## src/rtl/nibble_serial_adder.sv

```systemverilog
// nibble_serial_adder: serial multi-word add controller for an external 4-bit
// ripple-carry adder. Operands are latched on start and fed to the adder one
// nibble per cycle. The adder's carry-out is fed back as the next carry-in, and
// each sum nibble is collected into sum_out.
module nibble_serial_adder #(
  parameter int unsigned NIBBLES = 4
) (
  input  logic                 clk,
  input  logic                 rst,
  input  logic                 start,
  input  logic [4*NIBBLES-1:0] a_in,
  input  logic [4*NIBBLES-1:0] b_in,
  input  logic                 cin_in,
  output logic [3:0]           add_a,
  output logic [3:0]           add_b,
  output logic                 add_cin,
  input  logic [3:0]           add_s,
  input  logic                 add_cout,
  output logic                 busy,
  output logic                 done,
  output logic [4*NIBBLES-1:0] sum_out,
  output logic                 cout_out
);

  localparam int unsigned W  = 4 * NIBBLES;
  localparam int unsigned IW = $clog2(NIBBLES);
  localparam logic [IW-1:0] LAST_IDX = IW'(NIBBLES - 1);

  typedef enum logic [1:0] {
    IDLE = 2'd0,
    RUN  = 2'd1,
    DONE = 2'd2
  } state_t;

  state_t          state;
  logic [IW-1:0]   idx;
  logic            carry;
  logic [W-1:0]    a_reg;
  logic [W-1:0]    b_reg;
  logic [IW+1:0]   bit_base;

  // Bit offset of the current nibble within the operand words.
  assign bit_base = {idx, 2'b00};

  // Present the current nibble and carry to the adder while running, zero otherwise.
  always_comb begin
    add_a   = 4'd0;
    add_b   = 4'd0;
    add_cin = 1'b0;
    if (state == RUN) begin
      add_a   = a_reg[bit_base +: 4];
      add_b   = b_reg[bit_base +: 4];
      add_cin = carry;
    end
  end

  // Controller FSM: latch operands, step through the nibbles, pulse done.
  always_ff @(posedge clk or posedge rst) begin
    if (rst) begin
      state    <= IDLE;
      idx      <= '0;
      carry    <= 1'b0;
      a_reg    <= '0;
      b_reg    <= '0;
      sum_out  <= '0;
      cout_out <= 1'b0;
      busy     <= 1'b0;
      done     <= 1'b0;
    end else begin
      case (state)
        IDLE: begin
          done <= 1'b0;
          if (start) begin
            a_reg    <= a_in;
            b_reg    <= b_in;
            carry    <= cin_in;
            idx      <= '0;
            sum_out  <= '0;
            cout_out <= 1'b0;
            busy     <= 1'b1;
            state    <= RUN;
          end
        end
        RUN: begin
          sum_out[bit_base +: 4] <= add_s;
          carry                  <= add_cout;
          if (idx == LAST_IDX) begin
            // Last nibble: the adder carry-out becomes the final carry.
            cout_out <= add_cout;
            idx      <= '0;
            done     <= 1'b1;
            state    <= DONE;
          end else begin
            idx <= idx + IW'(1);
          end
        end
        DONE: begin
          // Result is valid for exactly this cycle; return to idle regardless of start.
          done  <= 1'b0;
          busy  <= 1'b0;
          state <= IDLE;
        end
        default: begin
          done  <= 1'b0;
          busy  <= 1'b0;
          state <= IDLE;
        end
      endcase
    end
  end

endmodule

```

## config.mk

```make
export PLATFORM = ihp-sg13g2
export DESIGN_NAME = nibble_serial_adder
export DESIGN_NICKNAME = d
export VERILOG_FILES = /design/src/rtl/nibble_serial_adder.sv
export SDC_FILE = /design/constraint.sdc
export NUM_CORES = 1
export LEC_CHECK = 0
export BUFFER_PORTS_ARGS = -buffer_cell sg13g2_buf_2
export CAP_MARGIN = 30
export CORE_MARGIN = 30
export CORE_UTILIZATION = 30
export CTS_BUF_LIST = sg13g2_buf_8 sg13g2_buf_16
export CTS_CLUSTER_DIAMETER = 150
export DETAILED_ROUTE_END_ITERATION = 6
export PLACE_DENSITY = 0.61
export RECOVER_POWER = 100
export SLEW_MARGIN = 20
export SYNTH_ARGS = -nofsm -noshare
export SYNTH_HDL_FRONTEND = slang
export SYNTH_SLANG_ARGS = --single-unit
```

## constraint.sdc

```tcl
create_clock -name clk -period 1.8 [get_ports clk]
set_clock_uncertainty 0.15 [all_clocks]
set_input_delay 0.18 -clock clk [delete_from_list [all_inputs] [get_ports clk]]
set_output_delay 0.18 -clock clk [all_outputs]
set_load 0.01 [all_outputs]
```

==> metrics, run 1 <==
total congestion overflow 0; critical path class register to primary output; number of synthesis warnings 1; first-pass GRT wire length 13700 microns; initial antenna violation count 0; clock-pin slew on the worst setup and hold paths 0.03 ns; setup repair after global routing missed its margin false; biggest area contributors in the synthesized netlist sg13g2_dfrbpq_1 59%, sg13g2_mux2_1 19%, sg13g2_mux4_1 6.5%, sg13g2_a21oi_1 3.9%, sg13g2_inv_1 2.3%; number of input and output port buffers inserted 68; Worst setup SP type register; Final Hold Viols 0; worst path arrival time 1.18 ns; run status completed; Setup Buffers After CTS 0; number of max-slew violations in the final report 0; type of the most critical hold path input pin to register; Critical Path RT 1.47 ns; total routed wirelength 9290 microns; buffer depth of the longest clock path 2; diode insertion count for antenna repair 0; combinational fraction of design power 0.305; static leakage 624 nW; post-detailed-route wirelength per cell 32.8 microns; power density cells 878 nW/um^2; worst ir drop on vdd 14.7 mV; WL Metal3 4890 microns; FF+latch count, synth 56; number of hold buffers added after CTS 0; count of mapped cells out of synthesis 195; Total Negative Setup Slacks 0 ns; TritonCTS clock tree done; fraction of the yosys area taken by sequential cells 0.587; Final Cycle Share 0.836; post-route ant nets 0; I/O pin total 69; starting density of the core 0.311; pin count of the biggest net entering global routing 9; setup violators final 0; net count after synthesis 236; library cells used by synthesis 20; number of H-tree levels 3; fraction of final layout cells sized beyond drive strength 1 0.177; Core Area 15000 sq um; shortest period the worst path allows 1.51 ns; post-DR vias/cell 5.72; final core occ 0.362; via count 1619; remaining design rule violation count 0; Maximum Capacitance Violations 0; clock latency on the worst-skew pair 0.17 ns; synthesized area 4680 sq um; global placement routability congestion 0.513; NetSw 1.10 mW; tapcells inserted 0; sink count of the clock tree 56; synth-to-layout area growth 16.5%; Slew Limit Headroom 0.854; internal power of the cells 3.68 mW; Detailed Routing Iterations Pass 1 2; category of the worst setup path capture point primary output; top post-synthesis cells by count 56 x sg13g2_dfrbpq_1, 49 x sg13g2_mux2_1, 20 x sg13g2_a21oi_1, 20 x sg13g2_inv_1, 10 x sg13g2_and2_1; synthesized area per cell 24.0 sq um; Slew @ Worst Pin 0.367 ns; Switching Share 0.230; Starting DRT DRC Count 31; Highest Clock Rate 664 MHz; peak fanout along the critical path 7; Clock Root Buffer sg13g2_buf_8; TritonCTS Buffers 9; floorplan die height 185 microns; detailed-placement wirelength estimate 7760 microns; area of the die 34200 sq um; cell type contributing the most total cell area after synthesis sg13g2_dfrbpq_1; Tot GR Track Use 0.0374; post-CTS sizing 0; Metal4 layer wire length in the routed design 17 microns; prevailing post-synth register cell sg13g2_dfrbpq_1; net total in the final layout 326; pins over their fanout limit 0; part of the power in the clock network 0.135; Yosys top cell area share 0.587; Seq pwr share 0.560; top-count cell post-synth sg13g2_dfrbpq_1; detailed-routing wirelength on Metal2 4380 microns; Chip Width 185 microns; number of core rows 32; number of global-route vias before repair 1853
power groups by stage:
stage                     clock network, mW  logic (mW)  registers, mW
after global placement                    0        1.56           2.70
after floorplan                           0        1.13           2.67
final                                 0.645        1.46           2.68
after global routing                  0.705        1.60           2.73
after CTS                             0.664        1.57           2.69
after detailed placement                  0        1.57           2.71
layout make-up:
class / instances / area, sq um
clock buffers: 9 / 212
fillers: 969 / 9590
inverters: 20 / 109
multi-input cells: 106 / 1640
flip-flops and latches: 56 / 2740
repair buffers: 92 / 742
layer usage:
layer   share of wire  up-vias  track usage
Metal4         0.0018        0            0
Metal5              0        -            0
Metal1              -      911            -
Metal3           0.53        2       0.0695
Metal2           0.47      706       0.0808
worst max-delay path: stages (launching register included):
cell,delay (ns)
sg13g2_dfrbpq_1,0.29
sg13g2_buf_2,0.23
sg13g2_buf_1,0.16
sg13g2_mux4_1,0.16
sg13g2_and2_1,0.09
sg13g2_buf_1,0.09
cells in the final DEF (no fill, tap or decap):
master / count
sg13g2_inv_1: 20
sg13g2_and2_1: 10
sg13g2_buf_2: 41
sg13g2_or2_1: 1
sg13g2_mux2_1: 49
sg13g2_nor2b_1: 2
sg13g2_nor2_1: 3
sg13g2_nand2b_1: 3
sg13g2_buf_1: 51
sg13g2_o21ai_1: 5
sg13g2_nand3_1: 2
sg13g2_a22oi_1: 1
sg13g2_buf_8: 9
sg13g2_nand3b_1: 2
sg13g2_dfrbpq_1: 56
sg13g2_mux4_1: 8
sg13g2_a21oi_1: 20
cell families (layout without fill, tap and decap cells):
family	count (synthesis)	in the layout	share of synthesized area
multiplexers	57	57	0.255
flip-flops	56	56	0.587
buffers and inverters	33	121	0.0609
AO/OA/AOI/OAI	26	26	0.0508
AND/OR/NAND/NOR	23	23	0.0465
worst paths after layout:
| kind | start | end | slack [ns] | cells after the start |
|---|---|---|---|---|
| max in group asynchronous | rst | sum_out[5]$_DFFE_PP0P_ | 0.82 | 4 |
| min reg2reg | done$_DFFE_PP0P_ | done$_DFFE_PP0P_ | 0.14 | 2 |
| min | b_in[6] | b_reg[6]$_DFFE_PP0P_ | 0.04 | 2 |
| max | idx[0]$_DFFE_PP0P_ | add_b[3] | 0.29 | 5 |
| min in group asynchronous | rst | a_reg[7]$_DFFE_PP0P_ | 0.21 | 2 |
| max reg2reg | state[1]$_DFFE_PP0P_ | b_reg[10]$_DFFE_PP0P_ | 0.30 | 5 |
stage by stage:
stage                     setup WS, ns  instance area, sq um  cells  power, mW  hold WS (ns)
final                            0.295                  5450    283       4.78        0.0432
after global routing             0.159                  5450    283       5.04        0.0258
after CTS                        0.252                  5510    283       4.93        0.0303
after detailed placement         0.450                  5300    274       4.28         0.135
after global placement           0.452                  5300    274       4.26         0.136
after floorplan                  0.281                  4680    195       3.79         0.119
Note: power is estimated with default switching activity, not from simulation.
==> run 2, diff against run 1 <==
Clock period 1.8 ns to 1.4 ns, I/O delays scaled along.
==> run 2 against run 1 <==
  * Die area is the same
  * Cell area grew 8.4%
  * Final cell count grew 9.2%
  * Sequential share of layout area shrank 3.9 points
  * Combinational power grew 38%
  * Clock-buffer cell count is the same
  * Routed wire length grew 3.1%
  * Global-route usage grew 0.16 points
  * Setup slack lost 0.18 ns
  * Critical path depth shrank 1
  * Flip-flop and latch count is the same
  * Critical endpoint is now add_b[0]
  * Register-to-register slack lost 0.14 ns
==> metrics, run 2 (same netlist as run 1, synthesis figures left out) <==
run status completed; power density cells 1060 nW/um^2 (+21%); worst path arrival time 1.00 ns (-0.18 ns); Final Hold Viols 0 (unchanged); net total in the final layout 352 (+8.0%); Detailed Routing Iterations Pass 1 4 (+2); number of global-route vias before repair 2076 (+12%); floorplan die height 185 microns (unchanged); total routed wirelength 9570 microns (+3.1%); Worst setup SP type register; category of the worst setup path capture point primary output; shortest period the worst path allows 1.29 ns; Clock Root Buffer sg13g2_buf_8; Tot GR Track Use 0.0390 (+0.00161); leading cell type in the layout, fill and taps excluded sg13g2_dfrbpq_1; synth-to-layout area growth 26.3%; number of input and output port buffers inserted 68 (unchanged); sink count of the clock tree 56 (unchanged); post-DR vias/cell 5.53 (-3.4%); worst ir drop on vdd 14.0 mV (-4.5%); Total Negative Setup Slacks 0 ns (unchanged); static leakage 610 nW (-2.2%); Highest Clock Rate 777 MHz; Slew Limit Headroom 0.907 (+0.0530); clock latency on the worst-skew pair 0.17 ns (about the same); detailed-placement wirelength estimate 7640 microns (-1.5%); critical path class register to primary output; diode insertion count for antenna repair 0 (unchanged); first-pass GRT wire length 14500 microns (+6.3%); via count 1708 (+5.5%); clock-pin slew on the worst setup and hold paths 0.03 ns (about the same); Chip Width 185 microns (unchanged); Starting DRT DRC Count 39 (+26%); worst reg2reg path startpoint state[1]$_DFFE_PP0P_; pin count of the biggest net entering global routing 9 (unchanged); starting density of the core 0.311 (unchanged); type of the most critical hold path input pin to register; total congestion overflow 0 (unchanged); number of core rows 32 (unchanged); TritonCTS Buffers 9 (unchanged); Final Cycle Share 0.920; TritonCTS clock tree done; global placement routability congestion 0.530 (+3.3%); Core Area 15000 sq um (unchanged); cell with the largest stage delay on the worst path sg13g2_dfrbpq_1; post-detailed-route wirelength per cell 31.0 microns (-5.6%); area of the die 34200 sq um (unchanged); Maximum Capacitance Violations 0 (unchanged); Slew @ Worst Pin 0.234 ns (-0.133 ns); fraction of final layout cells sized beyond drive strength 1 0.188 (+0.0110); post-route ant nets 0 (unchanged); peak fanout along the critical path 8 (+1); I/O pin total 69 (unchanged); buffer depth of the longest clock path 2 (unchanged); total power 6.29 mW (+31%); number of max-slew violations in the final report 0 (unchanged); worst stage delay on the critical path 0.25 ns (-0.04 ns); Critical Path RT 1.11 ns (-0.36 ns); tapcells inserted 0 (unchanged); number of H-tree levels 3 (unchanged); Setup Buffers After CTS 0 (unchanged); setup repair after global routing missed its margin false; commonest cells after routing, fill and taps aside 56 x sg13g2_dfrbpq_1, 49 x sg13g2_mux2_1, 47 x sg13g2_buf_1, 45 x sg13g2_buf_2, 23 x sg13g2_dlygate4sd3_1; initial antenna violation count 0 (unchanged); launch point of the worst hold path a_in[11]; critical path startpoint idx[0]$_DFFE_PP0P_; critical-path cell list buf_8, mux4_1, and2_1, buf_1; pins over their fanout limit 0 (unchanged); remaining design rule violation count 0 (unchanged); setup violators final 0 (unchanged)
-- run 2: final timing paths --
path                                                 to  slack, ns  cells after the start
worst max-delay path                           add_b[0]       0.11                      4
worst min-delay path              a_reg[11]$_DFFE_PP0P_      0.009                      2
worst max register to register     a_reg[2]$_DFFE_PP0P_       0.16                      4
worst min register to register         done$_DFFE_PP0P_       0.14                      2
max in group asynchronous          b_reg[1]$_DFFE_PP0P_       0.43                      4
min in group asynchronous       sum_out[11]$_DFFE_PP0P_       0.14                      2
-- run 2: worst max-delay path, delay by kind of cell (launching register included) --
kind	cells	cell delay, ns
buffers and inverters	2	0.24
flip-flops	1	0.25
multiplexers	1	0.24
AND/OR/NAND/NOR	1	0.10
-- run 2: power by group --
part | total [mW] | switching (mW) | internal, mW
registers | 3.44 | 0.257 | 3.18
clock network | 0.839 | 0.365 | 0.473
logic | 2.01 | 0.819 | 1.19
-- run 2: routing by layer --
metal   global-route usage  wire, microns
Metal3              0.0733           4950
Metal4                   0              0
Metal5                   0              0
Metal2              0.0833           4620
-- run 2: layout make-up --
class                           instances  area [sq um]
Inverter                               20           109
Multi-Input combinational cell        106          1650
Fill cell                             929          9130
Clock buffer                            9           212
Sequential cell                        56          2740
Timing Repair Buffer                  118          1200
-- run 2: metrics by stage --
step	instance area (sq um)	worst slack [ns]	hold WS (ns)	utilization	cells
2_1_floorplan	4680	0.299	0.119	-	195
3_3_place_gp	5430	0.232	0.140	0.361	277
3_5_place_dp	5430	0.197	0.135	0.361	277
4_1_cts	5980	0.0471	0.000111	0.398	307
5_1_grt	5910	0.0413	0.00161	0.393	309
6_report	5910	0.112	0.00881	0.393	309
-- run 2: repair_timing --
item	4_1_cts	5_1_grt
endpoints found under the hold margin	21	2
hold buffers	21	2
gates resized for setup	0	1
endpoints found under the setup margin	0	2
==> run 3, diff against run 2 <==
Settings changed: CORE_MARGIN 30 to default.
==> run 3 against run 2 <==
  * Cell area grew 1.5%
  * Total power shrank 0.35%
  * Largest power group unchanged
  * Core utilization grew 0.58 points
  * Register-to-register slack gained 0.02 ns
  * Non-clock buffer count grew 5
  * Setup slack gained 0.0094 ns
  * Flip-flop and latch count is the same
  * Routed wire length shrank 8.0%
  * Die area shrank 25%
==> metrics, run 3 (same netlist as run 1, synthesis figures left out) <==
run status completed; number of input and output port buffers inserted 68 (unchanged); power density cells 1050 nW/um^2 (-1.8%); Maximum Capacitance Violations 0 (unchanged); Critical Path RT 1.11 ns (about the same); buffer depth of the longest clock path 2 (unchanged); Tot GR Track Use 0.0485 (+0.00956); remaining design rule violation count 0 (unchanged); Worst setup SP type register; Slew Limit Headroom 0.888 (-0.0185); total routed wirelength 8810 microns (-8.0%); number of H-tree levels 3 (unchanged); post-detailed-route wirelength per cell 28.1 microns (-9.4%); diode insertion count for antenna repair 0 (unchanged); Clock Root Buffer sg13g2_buf_8; cell with the largest stage delay on the worst path sg13g2_dfrbpq_1; worst stage delay on the critical path 0.26 ns (about the same); pins over their fanout limit 0 (unchanged); worst path arrival time 0.99 ns (about the same); Final WS setup 0.122 ns (+0.00937 ns); category of the worst setup path capture point primary output; Total Negative Setup Slacks 0 ns (unchanged); Highest Clock Rate 782 MHz (+0.73%); detailed-placement wirelength estimate 6890 microns (-9.9%); Final Cycle Share 0.913 (-0.00669); number of core rows 32 (unchanged); Starting DRT DRC Count 88 (+130%); number of max-slew violations in the final report 0 (unchanged); Worst Path Buf+Inv 2 (unchanged); worst ir drop on vdd 16.1 mV (+14%); post-DR vias/cell 5.55 (+0.42%); synth-to-layout area growth 28.1%; net total in the final layout 357 (+1.4%); type of the most critical hold path input pin to register; floorplan die height 160 microns (-14%); Core Area 15000 sq um (unchanged); dpl ws 0.211 ns (+0.0136 ns); total congestion overflow 0 (unchanged); sink count of the clock tree 56 (unchanged); kind of cell with the highest combined delay on the critical path flip-flops; TritonCTS Buffers 9 (unchanged); critical-path cell list buf_8, mux4_1, and2_1, buf_1; commonest cells after routing, fill and taps aside 56 x sg13g2_dfrbpq_1, 49 x sg13g2_mux2_1, 47 x sg13g2_buf_1, 44 x sg13g2_buf_2, 28 x sg13g2_dlygate4sd3_1; global placement routability congestion 0.516 (-2.6%); pin count of the biggest net entering global routing 9 (unchanged); area of the die 25600 sq um (-25%); post-route ant nets 0 (unchanged); first-pass GRT wire length 13600 microns (-6.1%); setup violators final 0 (unchanged); setup repair after global routing missed its margin false; shortest period the worst path allows 1.28 ns (-0.00937 ns); clock-pin slew on the worst setup and hold paths 0.03 ns (about the same); leading cell type in the layout, fill and taps excluded sg13g2_dfrbpq_1; Detailed Routing Iterations Pass 1 4 (unchanged); clock latency on the worst-skew pair 0.18 ns (about the same); tapcells inserted 0 (unchanged); initial antenna violation count 0 (unchanged); Chip Width 160 microns (-14%); Slew @ Worst Pin 0.281 ns (+0.0463 ns); Final Hold Viols 0 (unchanged); peak fanout along the critical path 7 (-1); number of global-route vias before repair 1993 (-4.0%); I/O pin total 69 (unchanged); via count 1743 (+2.0%); static leakage 606 nW (-0.74%); starting density of the core 0.311 (unchanged); fraction of final layout cells sized beyond drive strength 1 0.185 (-0.00299); critical path class register to primary output; TritonCTS clock tree done
[run 3: cell types whose count changed in the layout (fill, tap and decap cells not counted)]
cell,before,now
sg13g2_buf_4,0,1
sg13g2_dlygate4sd3_1,23,28
sg13g2_buf_2,45,44
[run 3: repair_timing]
action | CTS | global route
hold buffers | 21 | 7
setup buffers | 0 | 0
hold endpoints to repair | 21 | 7
setup endpoints to repair | 0 | 8
resized for setup | 0 | 2
[run 3: where the power goes]
part,switching [mW],internal (mW)
logic,0.787,1.19
registers,0.264,3.18
clock network,0.365,0.473
total,1.42,4.85
[run 3: cell type report]
cell class / count / area (sq um)
repair buffers: 123 / 1280
inverters: 20 / 109
multi-input cells: 106 / 1650
fillers: 928 / 9040
clock buffers: 9 / 212
flip-flops and latches: 56 / 2740
[run 3: final timing paths]
path                                 startpoint                   end  slack, ns  depth (start not counted)
min                                     a_in[3]  a_reg[3]$_DFFE_PP0P_       0.01                          2
max in group asynchronous                   rst  b_reg[7]$_DFFE_PP0P_       0.40                          4
max reg2reg                state[1]$_DFFE_PP0P_  a_reg[4]$_DFFE_PP0P_       0.18                          5
min in group asynchronous                   rst  a_reg[8]$_DFFE_PP0P_       0.18                          2
min reg2reg                    busy$_DFFE_PP0P_      busy$_DFFE_PP0P_       0.15                          2
max                          idx[0]$_DFFE_PP0P_              add_b[1]       0.12                          4
[run 3: per-stage QoR]
stage	cells	hold slack (ns)	utilization	instance area (sq um)	total power [mW]
2_1_floorplan	195	0.119	-	4680	4.87
3_3_place_gp	277	0.136	0.358	5380	5.50
3_5_place_dp	277	0.143	0.358	5380	5.52
4_1_cts	307	0.000237	0.394	5930	6.41
5_1_grt	314	0.00146	0.399	5990	6.62
6_report	314	0.0106	0.399	5990	6.26
[run 3: routing by layer]
layer   part of all wire  routed length [microns]  global-route usage  vias to the layer above
Metal5                 0                        0                   0                        -
Metal3              0.50                     4390              0.0880                        8
Metal4            0.0070                       62                   0                        0
Metal2              0.49                     4360               0.108                      772
Metal1                 -                        -                   -                      963
